`src/rtl/cpu_pkg.sv`:
```
// Shared definitions for the summer CPU fetch stage.
//   RESET_VEC / IRQ_VEC / EXC_VEC : default fixed PC entry points
//   NOP                           : instruction word injected while booting
//   fetch_state_e                 : fetch-stage state (boot cycle, normal running)
//   pc_plus4 / keep_kernel        : PC arithmetic that preserves the kernel bit (pc[31])
package cpu_pkg;

  localparam logic [31:0] RESET_VEC = 32'h8000_0000;
  localparam logic [31:0] IRQ_VEC   = 32'h8000_0004;
  localparam logic [31:0] EXC_VEC   = 32'h8000_0008;
  localparam logic [31:0] NOP       = 32'h0000_0000;

  typedef enum logic [0:0] {
    StBoot = 1'b0,
    StRun  = 1'b1
  } fetch_state_e;

  // Sequential successor; the increment wraps inside the low 31 bits so the
  // kernel bit can never be changed by falling through.
  function automatic logic [31:0] pc_plus4(logic [31:0] pc);
    return {pc[31], pc[30:0] + 31'd4};
  endfunction

  // Relative redirects (branch, jump) keep the current privilege level.
  function automatic logic [31:0] keep_kernel(logic [31:0] pc, logic [31:0] tgt);
    return (pc & 32'h8000_0000) | (tgt & 32'h7FFF_FFFF);
  endfunction

endpackage

```
`src/rtl/pc_next_sel.sv`:
```
// Combinational next-PC priority mux for the fetch stage.
// Inputs : run_i (fetch state is RUN), pc_i (current PC), stall_i, redirect
//          requests with targets (exception, branch, jr, jump), irq_pending_i.
// Outputs: next_pc_o (PC for the next cycle), flush_if_o (current fetch is
//          wrong-path), irq_take_o (interrupt is taken at the coming edge).
module pc_next_sel
  import cpu_pkg::*;
#(
  parameter logic [31:0] IrqVec = IRQ_VEC,
  parameter logic [31:0] ExcVec = EXC_VEC
) (
  input  logic        run_i,
  input  logic [31:0] pc_i,
  input  logic        stall_i,
  input  logic        exception_i,
  input  logic        branch_taken_i,
  input  logic [31:0] branch_target_i,
  input  logic        jump_i,
  input  logic [31:0] jump_target_i,
  input  logic        jr_i,
  input  logic [31:0] jr_target_i,
  input  logic        irq_pending_i,
  output logic [31:0] next_pc_o,
  output logic        flush_if_o,
  output logic        irq_take_o
);

  logic redirect;

  always_comb begin
    redirect   = exception_i | branch_taken_i | jr_i | jump_i;
    // Interrupts are only taken in user mode and never on top of a stall or
    // another redirect, so the pending request simply waits.
    irq_take_o = run_i & irq_pending_i & ~pc_i[31] & ~stall_i & ~redirect;
    flush_if_o = run_i & (redirect | irq_take_o);

    next_pc_o = pc_i;
    if (run_i) begin
      if (exception_i) begin
        next_pc_o = ExcVec;
      end else if (branch_taken_i) begin
        next_pc_o = keep_kernel(pc_i, branch_target_i);
      end else if (jr_i) begin
        // Full-width target: the only path out of kernel mode.
        next_pc_o = jr_target_i;
      end else if (jump_i) begin
        next_pc_o = keep_kernel(pc_i, jump_target_i);
      end else if (irq_take_o) begin
        next_pc_o = IrqVec;
      end else if (stall_i) begin
        next_pc_o = pc_i;
      end else begin
        next_pc_o = pc_plus4(pc_i);
      end
    end
  end

endmodule

```
`src/rtl/if_fetch_unit.sv`:
```
// Instruction-fetch stage: holds the PC, drives instruction memory and feeds
// the IF/ID register.
// Inputs : clk, rst (async, active low), stall, exception, branch_taken /
//          branch_target, jump / jump_target, jr / jr_target, irq (level),
//          imem_rdata (combinational ROM read of imem_addr).
// Outputs: imem_addr (= pc), pc_plus4_out, instr_out (nop while booting),
//          flush_if, irq_ack (one-cycle pulse per taken interrupt),
//          irq_epc (resume address of the last taken interrupt).
module if_fetch_unit
  import cpu_pkg::*;
#(
  parameter logic [31:0] ResetVec = RESET_VEC,
  parameter logic [31:0] IrqVec   = IRQ_VEC,
  parameter logic [31:0] ExcVec   = EXC_VEC
) (
  input  logic        clk,
  input  logic        rst,
  input  logic        stall,
  input  logic        exception,
  input  logic        branch_taken,
  input  logic [31:0] branch_target,
  input  logic        jump,
  input  logic [31:0] jump_target,
  input  logic        jr,
  input  logic [31:0] jr_target,
  input  logic        irq,
  output logic [31:0] imem_addr,
  input  logic [31:0] imem_rdata,
  output logic [31:0] pc_plus4_out,
  output logic [31:0] instr_out,
  output logic        flush_if,
  output logic        irq_ack,
  output logic [31:0] irq_epc
);

  fetch_state_e state_q, state_d;
  logic [31:0]  pc_q, pc_d;
  logic         irq_pending_q, irq_pending_d;
  logic         irq_ack_q, irq_ack_d;
  logic [31:0]  irq_epc_q, irq_epc_d;

  logic         run;
  logic [31:0]  next_pc;
  logic         irq_take;

  assign run = (state_q == StRun);

  pc_next_sel #(
    .IrqVec (IrqVec),
    .ExcVec (ExcVec)
  ) u_pc_next_sel (
    .run_i           (run),
    .pc_i            (pc_q),
    .stall_i         (stall),
    .exception_i     (exception),
    .branch_taken_i  (branch_taken),
    .branch_target_i (branch_target),
    .jump_i          (jump),
    .jump_target_i   (jump_target),
    .jr_i            (jr),
    .jr_target_i     (jr_target),
    .irq_pending_i   (irq_pending_q),
    .next_pc_o       (next_pc),
    .flush_if_o      (flush_if),
    .irq_take_o      (irq_take)
  );

  always_comb begin
    state_d = state_q;
    unique case (state_q)
      StBoot:  state_d = StRun;
      StRun:   state_d = StRun;
      default: state_d = StBoot;
    endcase
  end

  always_comb begin
    pc_d          = next_pc;
    // A new request is recorded even on the edge that takes an older one, so
    // a level irq still asserted after the take is not dropped.
    irq_pending_d = (irq_pending_q & ~irq_take) | irq;
    irq_ack_d     = irq_take;
    // The squashed fetch at pc is where the handler must resume.
    irq_epc_d     = irq_take ? pc_q : irq_epc_q;
  end

  always_ff @(posedge clk or negedge rst) begin
    if (!rst) begin
      state_q       <= StBoot;
      pc_q          <= ResetVec;
      irq_pending_q <= 1'b0;
      irq_ack_q     <= 1'b0;
      irq_epc_q     <= 32'h0;
    end else begin
      state_q       <= state_d;
      pc_q          <= pc_d;
      irq_pending_q <= irq_pending_d;
      irq_ack_q     <= irq_ack_d;
      irq_epc_q     <= irq_epc_d;
    end
  end

  assign imem_addr    = pc_q;
  assign pc_plus4_out = pc_plus4(pc_q);
  assign instr_out    = run ? imem_rdata : NOP;
  assign irq_ack      = irq_ack_q;
  assign irq_epc      = irq_epc_q;

endmodule

```
`config.mk`:
```
export PLATFORM = asap7
export DESIGN_NAME = if_fetch_unit
export DESIGN_NICKNAME = d
export VERILOG_FILES = /design/src/rtl/cpu_pkg.sv /design/src/rtl/pc_next_sel.sv /design/src/rtl/if_fetch_unit.sv
export SDC_FILE = /design/constraint.sdc
export NUM_CORES = 1
export LEC_CHECK = 0
export BUFFER_PORTS_ARGS = -buffer_cell BUFx4_ASAP7_75t_R
export CELL_PAD_IN_SITES_DETAIL_PLACEMENT = 0
export CELL_PAD_IN_SITES_GLOBAL_PLACEMENT = 1
export CORE_UTILIZATION = 39
export CORNER = BC
export CTS_CLUSTER_SIZE = 12
export DETAILED_ROUTE_END_ITERATION = 6
export HOLD_SLACK_MARGIN = 15.0
export PLACE_DENSITY_LB_ADDON = 0.1
export SYNTH_ARGS = -nofsm -noshare
export SYNTH_HDL_FRONTEND = slang
export SYNTH_SLANG_ARGS = --single-unit
export TNS_END_PERCENT = 20
```
`constraint.sdc`:
```
# times in ps, capacitances in fF
create_clock -name clk -period 500 [get_ports clk]
set_input_delay 100 -clock clk [delete_from_list [all_inputs] [get_ports clk]]
set_output_delay 100 -clock clk [all_outputs]
set_load 2 [all_outputs]
```
==> results of run 1 <==
[through the flow]
stage | setup slack [ps] | instance area [um2] | hold WS [ps] | utilization, %
floorplan | 198 | 71.5 | 41.2 | -
global placement | 133 | 98.0 | 42.8 | 57.1
detailed placement | 132 | 98.0 | 43.4 | 57.1
CTS | 107 | 100 | 43.6 | 58.3
global route | 98.7 | 100 | 44.9 | 58.3
finish | 108 | 100 | 43.3 | 58.3
[how the worst max path moves through the flow]
stage                 startpoint               end  slack [ps]  cells past startpoint
finish              imem_addr[3]  pc_plus4_out[19]         108                      5
global route        imem_addr[3]  pc_plus4_out[19]          99                      5
CTS                 imem_addr[3]  pc_plus4_out[19]         107                      5
detailed placement            jr          flush_if         132                      6
global placement              jr          flush_if         133                      6
floorplan           imem_addr[2]  pc_plus4_out[19]         198                      5
[flip-flops by register name, indices dropped and copies added, names as in the netlist]
register and cells:
irq_epc 32, run 1, irq_pending_q 1, imem_addr 32
irq_ack 1
[logic make-up after synthesis]
family | after synthesis
buffers and inverters | 119
flip-flops | 67
other | 1
XOR/XNOR | 16
AND/OR/NAND/NOR | 164
AO/OA/AOI/OAI | 156
[area by class of cell]
type	count	area (um2)
tap	96	2.80
inverter	74	3.25
sequential	67	25.4
tie	68	2.97
clock buffer	15	1.98
timing repair buffer	266	27.1
multi-input combinational	336	36.5
fill	954	71.5
[layout by cell type (no fill, tap or decap), types with 12 or more instances in the layout]
cell         netlist  layout
XNOR2x2           13      13
OR4x1             15      15
AO32x1            12      12
OR2x2             19      19
BUFx4              0     272
INVx1             74      73
OA21x2            57      57
AO21x1            25      25
DFFASRHQNx1       67      67
NAND2x1           34      34
AND2x2            48      48
TIEHIx1            1      68
AO221x1           31      31
[worst max-delay path: cells and delay by family, from the launching register on]
family / cells / cell delay [ps]
xor gates and xnor gates: 1 / 23
and+or+nand+nor: 3 / 139
buffers and inverters: 1 / 19
DFF: 1 / 62
[routing by layer]
metal	vias up	global-route usage (%)	share of wire [%]	wire, um
M4	138	6.56	14	307
M3	494	22.5	47	1020
M5	0	4.59	5.9	129
M1	2351	-	-	-
M7	-	0	0	0
M6	0	0	0	0
M2	3433	22.8	33	731
[power by group]
group          switching (mW)  internal, mW  total (mW)
Clock                  0.0718        0.0989       0.171
Sequential             0.0264         0.195       0.222
Combinational           0.119         0.174       0.293
Total                   0.217         0.468       0.685
==> metrics.md, run 1 <==
| Metric | Value |
|---|---|
| Outcome | `completed` |
| Routed vias | `6,416` |
| Maximum VDD drop | `0.00173 V` |
| Rows | `48` |
| Largest net degree at the start of global routing | `68` |
| Crit share post-route | `78.4%` |
| Port bufs | `263` |
| Adder-cell area share of the yosys netlist | `0%` |
| Maximum clock insertion buffer count | `2` |
| Synth unique cells | `36` |
| Compound-Gate Fraction of Synth Area | `27.2%` |
| Mapped Area | `68.6 um2` |
| DRC violations left | `0` |
| RSZ-0062 raised after global routing | `no` |
| Largest family of logic cells by synthesized area | `compound AO/OA/AOI/OAI gates` |
| # Post-CTS Setup Buffers | `0` |
| H-Tree Depth | `3` |
| Cell taking the most area after synthesis | `DFFASRHQNx1` |
| Syn_area_per_cell | `0.131 um2` |
| DIE WIDTH | `15.3 um` |
| Layout cell share with drive strength beyond 1 | `53.9%` |
| Root Driver | `BUFx4` |
| TNS Setup | `0 ps` |
| Final max-slew violation count | `0` |
| CTS resizes | `0` |
| Min cycle time layout | `392 ps` |
| CTS tree | `built` |
| Slew @ Worst Pin | `170 ps` |
| TritonCTS Sinks | `67` |
| First-pass DRT Iterations | `4` |
| FMAX | `2.55 GHz` |
| Startpoint types | `flop` |
| Routed Antenna Nets | `0` |
| Clock Skews | `2.84 ps` |
| Ports | `266` |
| Reg2Reg Launch Point | `imem_addr[3]` |
| Synth Instances | `523` |
| Synth-to-Final Area Change | `45.7%` |
| Via density | `6.96` |
| Crit path kind | `reg -> out` |
| Synth warn | `1` |
| Ys async rst share | `100%` |
| Yosys top cell area share | `37.0%` |
| Max_slew headroom | `47.0%` |
| CP Cell Sequence | `OR5x1 > OR3x2 > OR4x2 > XNOR2x2 > BUFx4` |
| Reg2Reg Depth | `5` |
| Crit path arrival time | `292 ps` |
| Max-Cap Viols | `0` |
| Min-delay src | `imem_addr[0]` |
| Hold depth | `1` |
| Crit path max fanout | `11` |
| Die ar. | `233 um2` |
| Hold Path End | `imem_addr[0]` |
| Commonest cells in the netlist | `74 x INVx1, 67 x DFFASRHQNx1, 57 x OA21x2, 48 x AND2x2, 42 x BUFx2` |
| Dpl cells | `907` |
| Final cell count without fillers | `922` |
| Simple-Gate Fraction of Synth Area | `22.2%` |
| Vias in the first global route | `6,340` |
| Top cells by area, synth | `DFFASRHQNx1 37%, OA21x2 8.5%, AO221x1 6.6%` |
| Die height | `15.3 um` |
| Global-route wire length before repair | `3320 um` |
| Synth Flop Type | `DFFASRHQNx1` |
| Core Area | `171 um2` |
| Worst R2R End | `imem_addr[25]` |
| CP max stage delay | `63 ps` |
| Drt total wl | `2190 um` |
| Total CTS buffers | `9` |
| Clock Latency Late Sink | `47 ps` |
| Worst path required time | `400 ps` |
| Ant diodes | `0` |
| Grt total ovfl | `0` |
| Leakage Power | `56.2 nW` |
| Total power | `0.685 mW` |
| Final GP Congestion | `0.609` |
| Setup-failing EPs final | `0` |
| Hold-fix buffers, CTS | `0` |
| Top-count cell post-synth | `INVx1` |
| Clk pin slew, worst setup/hold paths | `15 ps` |
| CP endpoint kind | `output pin` |
| Worst Hold Class | `reg -> reg` |
| Drt initial violations | `159` |
| Global Route Usage Sum | `11.5%` |
| Slowest stage cell on the critical path | `OR5x1` |
| DPL Wire Length | `1690 um` |
| R2R setup slack | `242 ps` |
| Final #Nets | `958` |
| Seq cells post-synth | `67` |
| DR WL/cell | `2.37 um` |
| Initial Utilization | `40.0%` |
| Pwr Density | `6860 nW/um2` |
| Final Hold Violating Endpoints | `0` |
| Register area share after synthesis | `37.0%` |
| XOR/XNOR Fraction of Synth Area | `3.78%` |
Power figures use the tool's default switching activity.
==> run 2, diff against run 1 <==
--- a/config.mk
+++ b/config.mk
@@ -5,10 +5,11 @@
 export SDC_FILE = /design/constraint.sdc
 export NUM_CORES = 1
 export LEC_CHECK = 0
+export ABC_AREA = 1
 export BUFFER_PORTS_ARGS = -buffer_cell BUFx4_ASAP7_75t_R
 export CELL_PAD_IN_SITES_DETAIL_PLACEMENT = 0
 export CELL_PAD_IN_SITES_GLOBAL_PLACEMENT = 1
-export CORE_UTILIZATION = 39
+export CORE_UTILIZATION = 33
 export CORNER = BC
 export CTS_CLUSTER_SIZE = 12
 export DETAILED_ROUTE_END_ITERATION = 6
==> constraint.sdc (replaced) <==
# times in ps, capacitances in fF
create_clock -name clk -period 350 [get_ports clk]
set_input_delay 70 -clock clk [delete_from_list [all_inputs] [get_ports clk]]
set_output_delay 70 -clock clk [all_outputs]
set_load 2 [all_outputs]
==> run 2 against run 1 <==
Against the previous run:
- critical path depth up 2
- clock power up 17%
- sequential power up 24%
- sequential cell count unchanged
- synthesized area up 5.8%
- total power up 23%
- wire length up 2.9%
- global-route usage down 2.0 points
- largest cell class unchanged
==> metrics.md, run 2 <==
| Metric | Value |
|---|---|
| Mapped Area | `72.6 um2 (+5.8%)` |
| Min cycle time layout | `336 ps` |
| Ys async rst share | `100% (unchanged)` |
| Crit path arrival time | `266 ps (-26 ps)` |
| Max-Cap Viols | `0 (unchanged)` |
| Drt total wl | `2250 um (+2.9%)` |
| CP endpoint kind | `output pin` |
| Max_slew headroom | `47.4% (+0.40 points)` |
| DIE WIDTH | `16.8 um (+10%)` |
| Slew @ Worst Pin | `168 ps (-1.30 ps)` |
| Setup-failing EPs final | `0 (unchanged)` |
| Rows | `54 (+13%)` |
| Design area | `104 um2 (+4.5%)` |
| DPL Wire Length | `1770 um (+4.6%)` |
| Layout cell share with drive strength beyond 1 | `42.1% (-12 points)` |
| Critical Path Start | `imem_addr[2]` |
| Port bufs | `263 (unchanged)` |
| Register area share after synthesis | `35.0% (-2.0 points)` |
| Initial Utilization | `33.6% (-6.4 points)` |
| Placed instance area | `102 um2 (+4.5%)` |
| Total power | `0.844 mW (+23%)` |
| Worst path required time | `280 ps (-120 ps)` |
| Largest net degree at the start of global routing | `68 (unchanged)` |
| Crit path kind | `reg -> out` |
| Grt total ovfl | `0 (unchanged)` |
| Maximum VDD drop | `0.00222 V (+28%)` |
| DR WL/cell | `2.29 um (-3.4%)` |
| Commonest non-fill, non-tap cell in the layout | `BUFx4` |
| H-Tree Depth | `3 (unchanged)` |
| Buffer and inverter count on the worst path | `1 (unchanged)` |
| Synth-to-Final Area Change | `44.0%` |
| WL M4 | `221 um (-28%)` |
| Seq cells post-synth | `67 (unchanged)` |
| Routed Antenna Nets | `0 (unchanged)` |
| Total CTS buffers | `9 (unchanged)` |
| Final GP Congestion | `0.557 (-8.6%)` |
| DRC violations left | `0 (unchanged)` |
| Crit path max fanout | `6 (-5)` |
| Commonest cells in the netlist | `79 x INVx1, 77 x NOR2x1, 67 x DFFASRHQNx1, 48 x NAND2x1, 48 x OAI21x1` |
| Fillers | `1,188 (+25%)` |
| CTS tree | `built` |
| Startpoint types | `flop` |
| Final Hold Violating Endpoints | `0 (unchanged)` |
| Vias in the first global route | `6,028 (-4.9%)` |
| Global-route wire length before repair | `3360 um (+1.2%)` |
| Synth Instances | `561 (+7.3%)` |
| Via density | `6.40 (-8.1%)` |
| TNS Setup | `0 ps (unchanged)` |
| Ant diodes | `0 (unchanged)` |
| Top-count cell post-synth | `INVx1` |
| Top cells by area, synth | `DFFASRHQNx1 35%, NOR2x1 9.3%, OAI21x1 7.7%` |
| First-pass DRT Iterations | `3 (-1)` |
| Ports | `266 (unchanged)` |
| Most used cell, CP | `NOR2x1` |
| TritonCTS Sinks | `67 (unchanged)` |
| Core Area | `216 um2 (+26%)` |
| Clock Skews | `3.24 ps (+0.400 ps)` |
| Cell taking the most area after synthesis | `DFFASRHQNx1` |
| Worst Hold Slack | `34.2 ps (-9.03 ps)` |
| Most frequent cells in the layout | `272 x BUFx4, 79 x INVx1, 77 x NOR2x1` |
| Yosys top cell area share | `35.0% (-2.0 points)` |
| Synth Flop Type | `DFFASRHQNx1` |
| Root Driver | `BUFx4` |
| Routed vias | `6,280 (-2.1%)` |
| Leakage Power | `54.1 nW (-3.7%)` |
| Clk pin slew, worst setup/hold paths | `20 ps (+4 ps)` |
| M3 WL post-DR | `1020 um (about the same)` |
| WL M2 | `845 um (+16%)` |
| Final core occ | `48.4% (-9.9 points)` |
| FMAX | `2.98 GHz` |
| Synth warn | `1 (unchanged)` |
| Final max-slew violation count | `0 (unchanged)` |
| Top delay family on crit path | `simple AND/OR/NAND/NOR gates` |
| Syn_area_per_cell | `0.129 um2 (-1.4%)` |
| CP max stage delay | `59 ps (-4 ps)` |
| CP Cell Sequence | `NOR2x1 > NAND2x2 > NOR2x2 > NAND2x1 > NOR2x1 > XOR2x2 > BUFx4` |
| Maximum clock insertion buffer count | `2 (unchanged)` |
| Final #Nets | `1,005 (+4.9%)` |
| Die height | `16.8 um (+10%)` |
| Synth unique cells | `29 (-19%)` |
| Die ar. | `283 um2 (+22%)` |
| Reg2Reg Launch Point | `run` |
| Slowest stage cell on the critical path | `DFFASRHQNx1` |
| Drt initial violations | `111 (-30%)` |
| Hold-fix buffers, CTS | `0 (unchanged)` |
| Clock Latency Late Sink | `48 ps (about the same)` |
| Crit share post-route | `96.0%` |
| Pwr Density | `8080 nW/um2 (+18%)` |
| Global Route Usage Sum | `9.52% (-2.0 points)` |
| Outcome | `completed` |
| Worst Hold Class | `in -> async` |
run 2: power breakdown:
| group | internal (mW) | switching (mW) | leakage [nW] |
|---|---|---|---|
| registers | 0.241 | 0.0353 | 7.17 |
| logic | 0.201 | 0.167 | 45.8 |
| clock network | 0.0751 | 0.125 | 1.16 |
| total | 0.517 | 0.327 | 54.1 |
run 2: layout make-up:
class	count	area (um2)	area share, %
timing repair buffer	274	27.9	26.7
multi-input combinational	367	39.9	38.2
sequential	67	25.4	24.3
tap	108	3.15	3.01
clock buffer	9	0.919	0.879
tie	68	2.97	2.85
inverter	82	3.63	3.47
clock inverter	7	0.627	0.600
run 2: metal layers:
layer  part of all wire, %  up-vias  GRT usage (%)
M1                       -     2357              -
M2                      38     3338           20.8
M3                      45      409           18.1
M4                     9.8      176           3.98
M5                     7.3        0           3.97
M6                       0        0              0
M7                       0        -              0
run 2: final timing paths:
| path | cells after the start | to | slack (ps) |
|---|---|---|---|
| worst max-delay path | 7 | pc_plus4_out[30] | 14 |
| worst min-delay path | 1 | irq_epc[26] | 34 |
| worst max register to register | 8 | imem_addr[14] | 108 |
| worst min register to register | 1 | imem_addr[1] | 44 |
| max in group asynchronous | 1 | imem_addr[31] | 232 |
| min in group clk | 2 | irq_pending_q | 38 |
run 2: cells by family (layout without fill, tap and decap cells):
family | count (synthesis) | in the layout | synth area share, %
and+or+nand+nor | 180 | 180 | 22.8
AOI/OAI and AO/OA | 162 | 162 | 26.5
buffers and inverters | 126 | 372 | 10.1
DFF | 67 | 67 | 35.0
xor gates and xnor gates | 25 | 25 | 5.53
other | 1 | 68 | 0.0603
run 2: worst register-to-register path, delay by kind of cell, from the launching register on:
family	cells	stage delay (ps)
compound gates	2	45
buf+inv	3	85
flops	1	44
simple gates	3	62
run 2: repair_timing:
action                     CTS  global route
setup buffers                0             6
gates resized for setup      0             0
setup endpoints to repair    0             4
run 2: metrics by stage:
step,setup WS (ps),instances
floorplan,93.7,628
global route,-0.852,982
detailed placement,26.8,960
global placement,31.2,960
CTS,3.54,976
finish,14.1,982
==> run 3, diff against run 2 <==
--- a/config.mk
+++ b/config.mk
@@ -14,6 +14,7 @@
 export CTS_CLUSTER_SIZE = 12
 export DETAILED_ROUTE_END_ITERATION = 6
 export HOLD_SLACK_MARGIN = 15.0
+export MAX_ROUTING_LAYER = M5
 export PLACE_DENSITY_LB_ADDON = 0.1
 export SYNTH_ARGS = -nofsm -noshare
 export SYNTH_HDL_FRONTEND = slang
==> run 3 against run 2 <==
Against the previous run:
- sequential cell count unchanged
- die area unchanged
- via count up 0.65%
- maximum frequency up 0.88%
- clock power about the same
- count of clock-buffer cells in the layout unchanged
- critical path depth unchanged
- largest power group unchanged
- cell count unchanged
- register-to-register slack about the same
- critical path type unchanged
- cell area unchanged
- critical endpoint unchanged
- sequential share of layout area unchanged
==> metrics.md, run 3 (synthesis results as in run 2) <==
| Metric | Value |
|---|---|
| Slew @ Worst Pin | `190 ps (+21.9 ps)` |
| Placed instance area | `102 um2 (unchanged)` |
| Via density | `6.44 (+0.65%)` |
| Outcome | `completed` |
| Switch Pwr | `0.328 mW (+0.38%)` |
| Ports | `266 (unchanged)` |
| Port bufs | `263 (unchanged)` |
| RSZ-0062 raised after global routing | `no` |
| Leakage Power | `54.2 nW (about the same)` |
| Clock Latency Late Sink | `49 ps (about the same)` |
| Final GP Congestion | `0.595 (+6.8%)` |
| TNS Setup | `0 ps (unchanged)` |
| DIE WIDTH | `16.8 um (unchanged)` |
| Clock Skews | `3.35 ps (+0.108 ps)` |
| Top layer in use | `M5` |
| Min cycle time layout | `333 ps (-2.94 ps)` |
| Crit share post-route | `95.1% (-0.84 points)` |
| Max_slew headroom | `40.6% (-6.9 points)` |
| Final Hold Violating Endpoints | `0 (unchanged)` |
| Die ar. | `283 um2 (unchanged)` |
| Worst Hold Slack | `31.6 ps (-2.64 ps)` |
| WL M2 | `885 um (+4.7%)` |
| Largest net degree at the start of global routing | `68 (unchanged)` |
| Maximum VDD drop | `0.00201 V (-9.3%)` |
| Total CTS buffers | `9 (unchanged)` |
| Clk network pwr share | `23.8% (about the same)` |
| Max-Cap Viols | `0 (unchanged)` |
| Crit path max fanout | `6 (unchanged)` |
| FF+latch area | `25.4 um2 (unchanged)` |
| TritonCTS Sinks | `67 (unchanged)` |
| Die height | `16.8 um (unchanged)` |
| Top delay family on crit path | `simple AND/OR/NAND/NOR gates` |
| Hold-fix buffers, CTS | `0 (unchanged)` |
| Pwr Density | `8090 nW/um2 (+0.16%)` |
| H-Tree Depth | `3 (unchanged)` |
| Comb power frac | `43.6% (about the same)` |
| # Post-CTS Setup Buffers | `0 (unchanged)` |
| Grt total ovfl | `0 (unchanged)` |
| Reg2Reg Launch Point | `run` |
| M3 WL post-DR | `1010 um (-0.88%)` |
| Sw frac | `38.8% (+0.086 points)` |
| Final max-slew violation count | `0 (unchanged)` |
| Initial Utilization | `33.6% (unchanged)` |
| Ant diodes | `0 (unchanged)` |
| Worst path required time | `280 ps (about the same)` |
| DR WL/cell | `2.30 um (+0.22%)` |
| Most used cell, CP | `NOR2x1` |
| Global-route wire length before repair | `3350 um (-0.27%)` |
| Sequential share of power | `32.6% (about the same)` |
| Crit path kind | `reg -> out` |
| Commonest non-fill, non-tap cell in the layout | `BUFx4` |
| Maximum clock insertion buffer count | `2 (unchanged)` |
| First-pass DRT Iterations | `3 (unchanged)` |
| Startpoint types | `flop` |
| DRC violations left | `0 (unchanged)` |
| Most frequent cells in the layout | `272 x BUFx4, 79 x INVx1, 77 x NOR2x1` |
| Crit path arrival time | `263 ps (-3 ps)` |
| Root Driver | `BUFx4` |
| Clk pin slew, worst setup/hold paths | `19 ps (about the same)` |
| Final #Nets | `1,005 (unchanged)` |
| Fillers | `1,180 (-0.67%)` |
| Drt total wl | `2260 um (+0.22%)` |
| Cell Int Power | `0.517 mW (about the same)` |
| Worst Hold Class | `in -> async` |
| Setup-failing EPs final | `0 (unchanged)` |
| Routed Antenna Nets | `0 (unchanged)` |
| Design area | `104 um2 (unchanged)` |
| Area occupied by multi-input gates | `39.9 um2 (unchanged)` |
| DPL Wire Length | `1770 um (about the same)` |
| CP Cell Sequence | `NOR2x1 > NAND2x2 > NOR2x2 > NAND2x1 > NOR2x1 > XOR2x2 > BUFx4` |
| Buffer and inverter count on the worst path | `1 (unchanged)` |
| Global Route Usage Sum | `12.4% (+2.9 points)` |
| Vias in the first global route | `6,052 (+0.40%)` |
| WL M4 | `192 um (-13%)` |
| CTS tree | `built` |
| Synth-to-Final Area Change | `44.0% (unchanged)` |
| Rows | `54 (unchanged)` |
| Routed vias | `6,321 (+0.65%)` |
| Core Area | `216 um2 (unchanged)` |
| Drt initial violations | `137 (+23%)` |
| CP max stage delay | `54 ps (-5 ps)` |
| FMAX | `3.00 GHz (+0.88%)` |
| Layout cell share with drive strength beyond 1 | `42.1% (unchanged)` |
| Critical Path Start | `imem_addr[2]` |
| CP endpoint kind | `output pin` |
| Slowest stage cell on the critical path | `DFFASRHQNx1` |
| CTS resizes | `0 (unchanged)` |
run 3: final cells by class:
type / count / area share, %
clock buffer: 9 / 0.879
multi-input combinational: 367 / 38.2
tap: 108 / 3.01
tie: 68 / 2.85
inverter: 82 / 3.47
timing repair buffer: 274 / 26.7
sequential: 67 / 24.3
clock inverter: 7 / 0.600
run 3: metal layers:
layer,GRT usage (%),up-vias
M7,-,-
M6,-,0
M5,4.02,0
M4,3.52,175
M3,18.1,403
M2,21.2,3386
M1,-,2357
run 3: per-stage QoR:
stage / instances / util [%] / worst slack (ps) / power [mW]
after CTS: 976 / 48.2 / 3.07 / 0.848
after global routing: 982 / 48.4 / 4.08 / 0.876
final: 982 / 48.4 / 17.0 / 0.846
after detailed placement: 960 / 47.5 / 26.8 / 0.649
after global placement: 960 / 47.5 / 31.0 / 0.647
after floorplan: 628 / - / 93.7 / 0.475
run 3: final timing paths:
path / end / slack, ps / cells past startpoint
worst min-delay path: irq_epc[22] / 32 / 1
worst max-delay path: pc_plus4_out[30] / 17 / 7
max in group asynchronous: imem_addr[31] / 241 / 1
worst min register to register: imem_addr[1] / 44 / 1
min in group clk: irq_pending_q / 38 / 2
worst max register to register: imem_addr[14] / 107 / 8
run 3: power by group through the flow:
stage	clock (mW)	combinational (mW)	sequential [mW]
floorplan	0	0.208	0.267
global placement	0	0.365	0.282
detailed placement	0	0.366	0.282
CTS	0.204	0.368	0.276
global route	0.213	0.385	0.278
finish	0.201	0.369	0.276
run 3: worst register-to-register path: cells and delay by family, from the launching register on:
| kind | cells | stage delay [ps] |
|---|---|---|
| AO/OA/AOI/OAI | 2 | 46 |
| buffers and inverters | 3 | 85 |
| flip-flops | 1 | 44 |
| AND/OR/NAND/NOR | 3 | 62 |
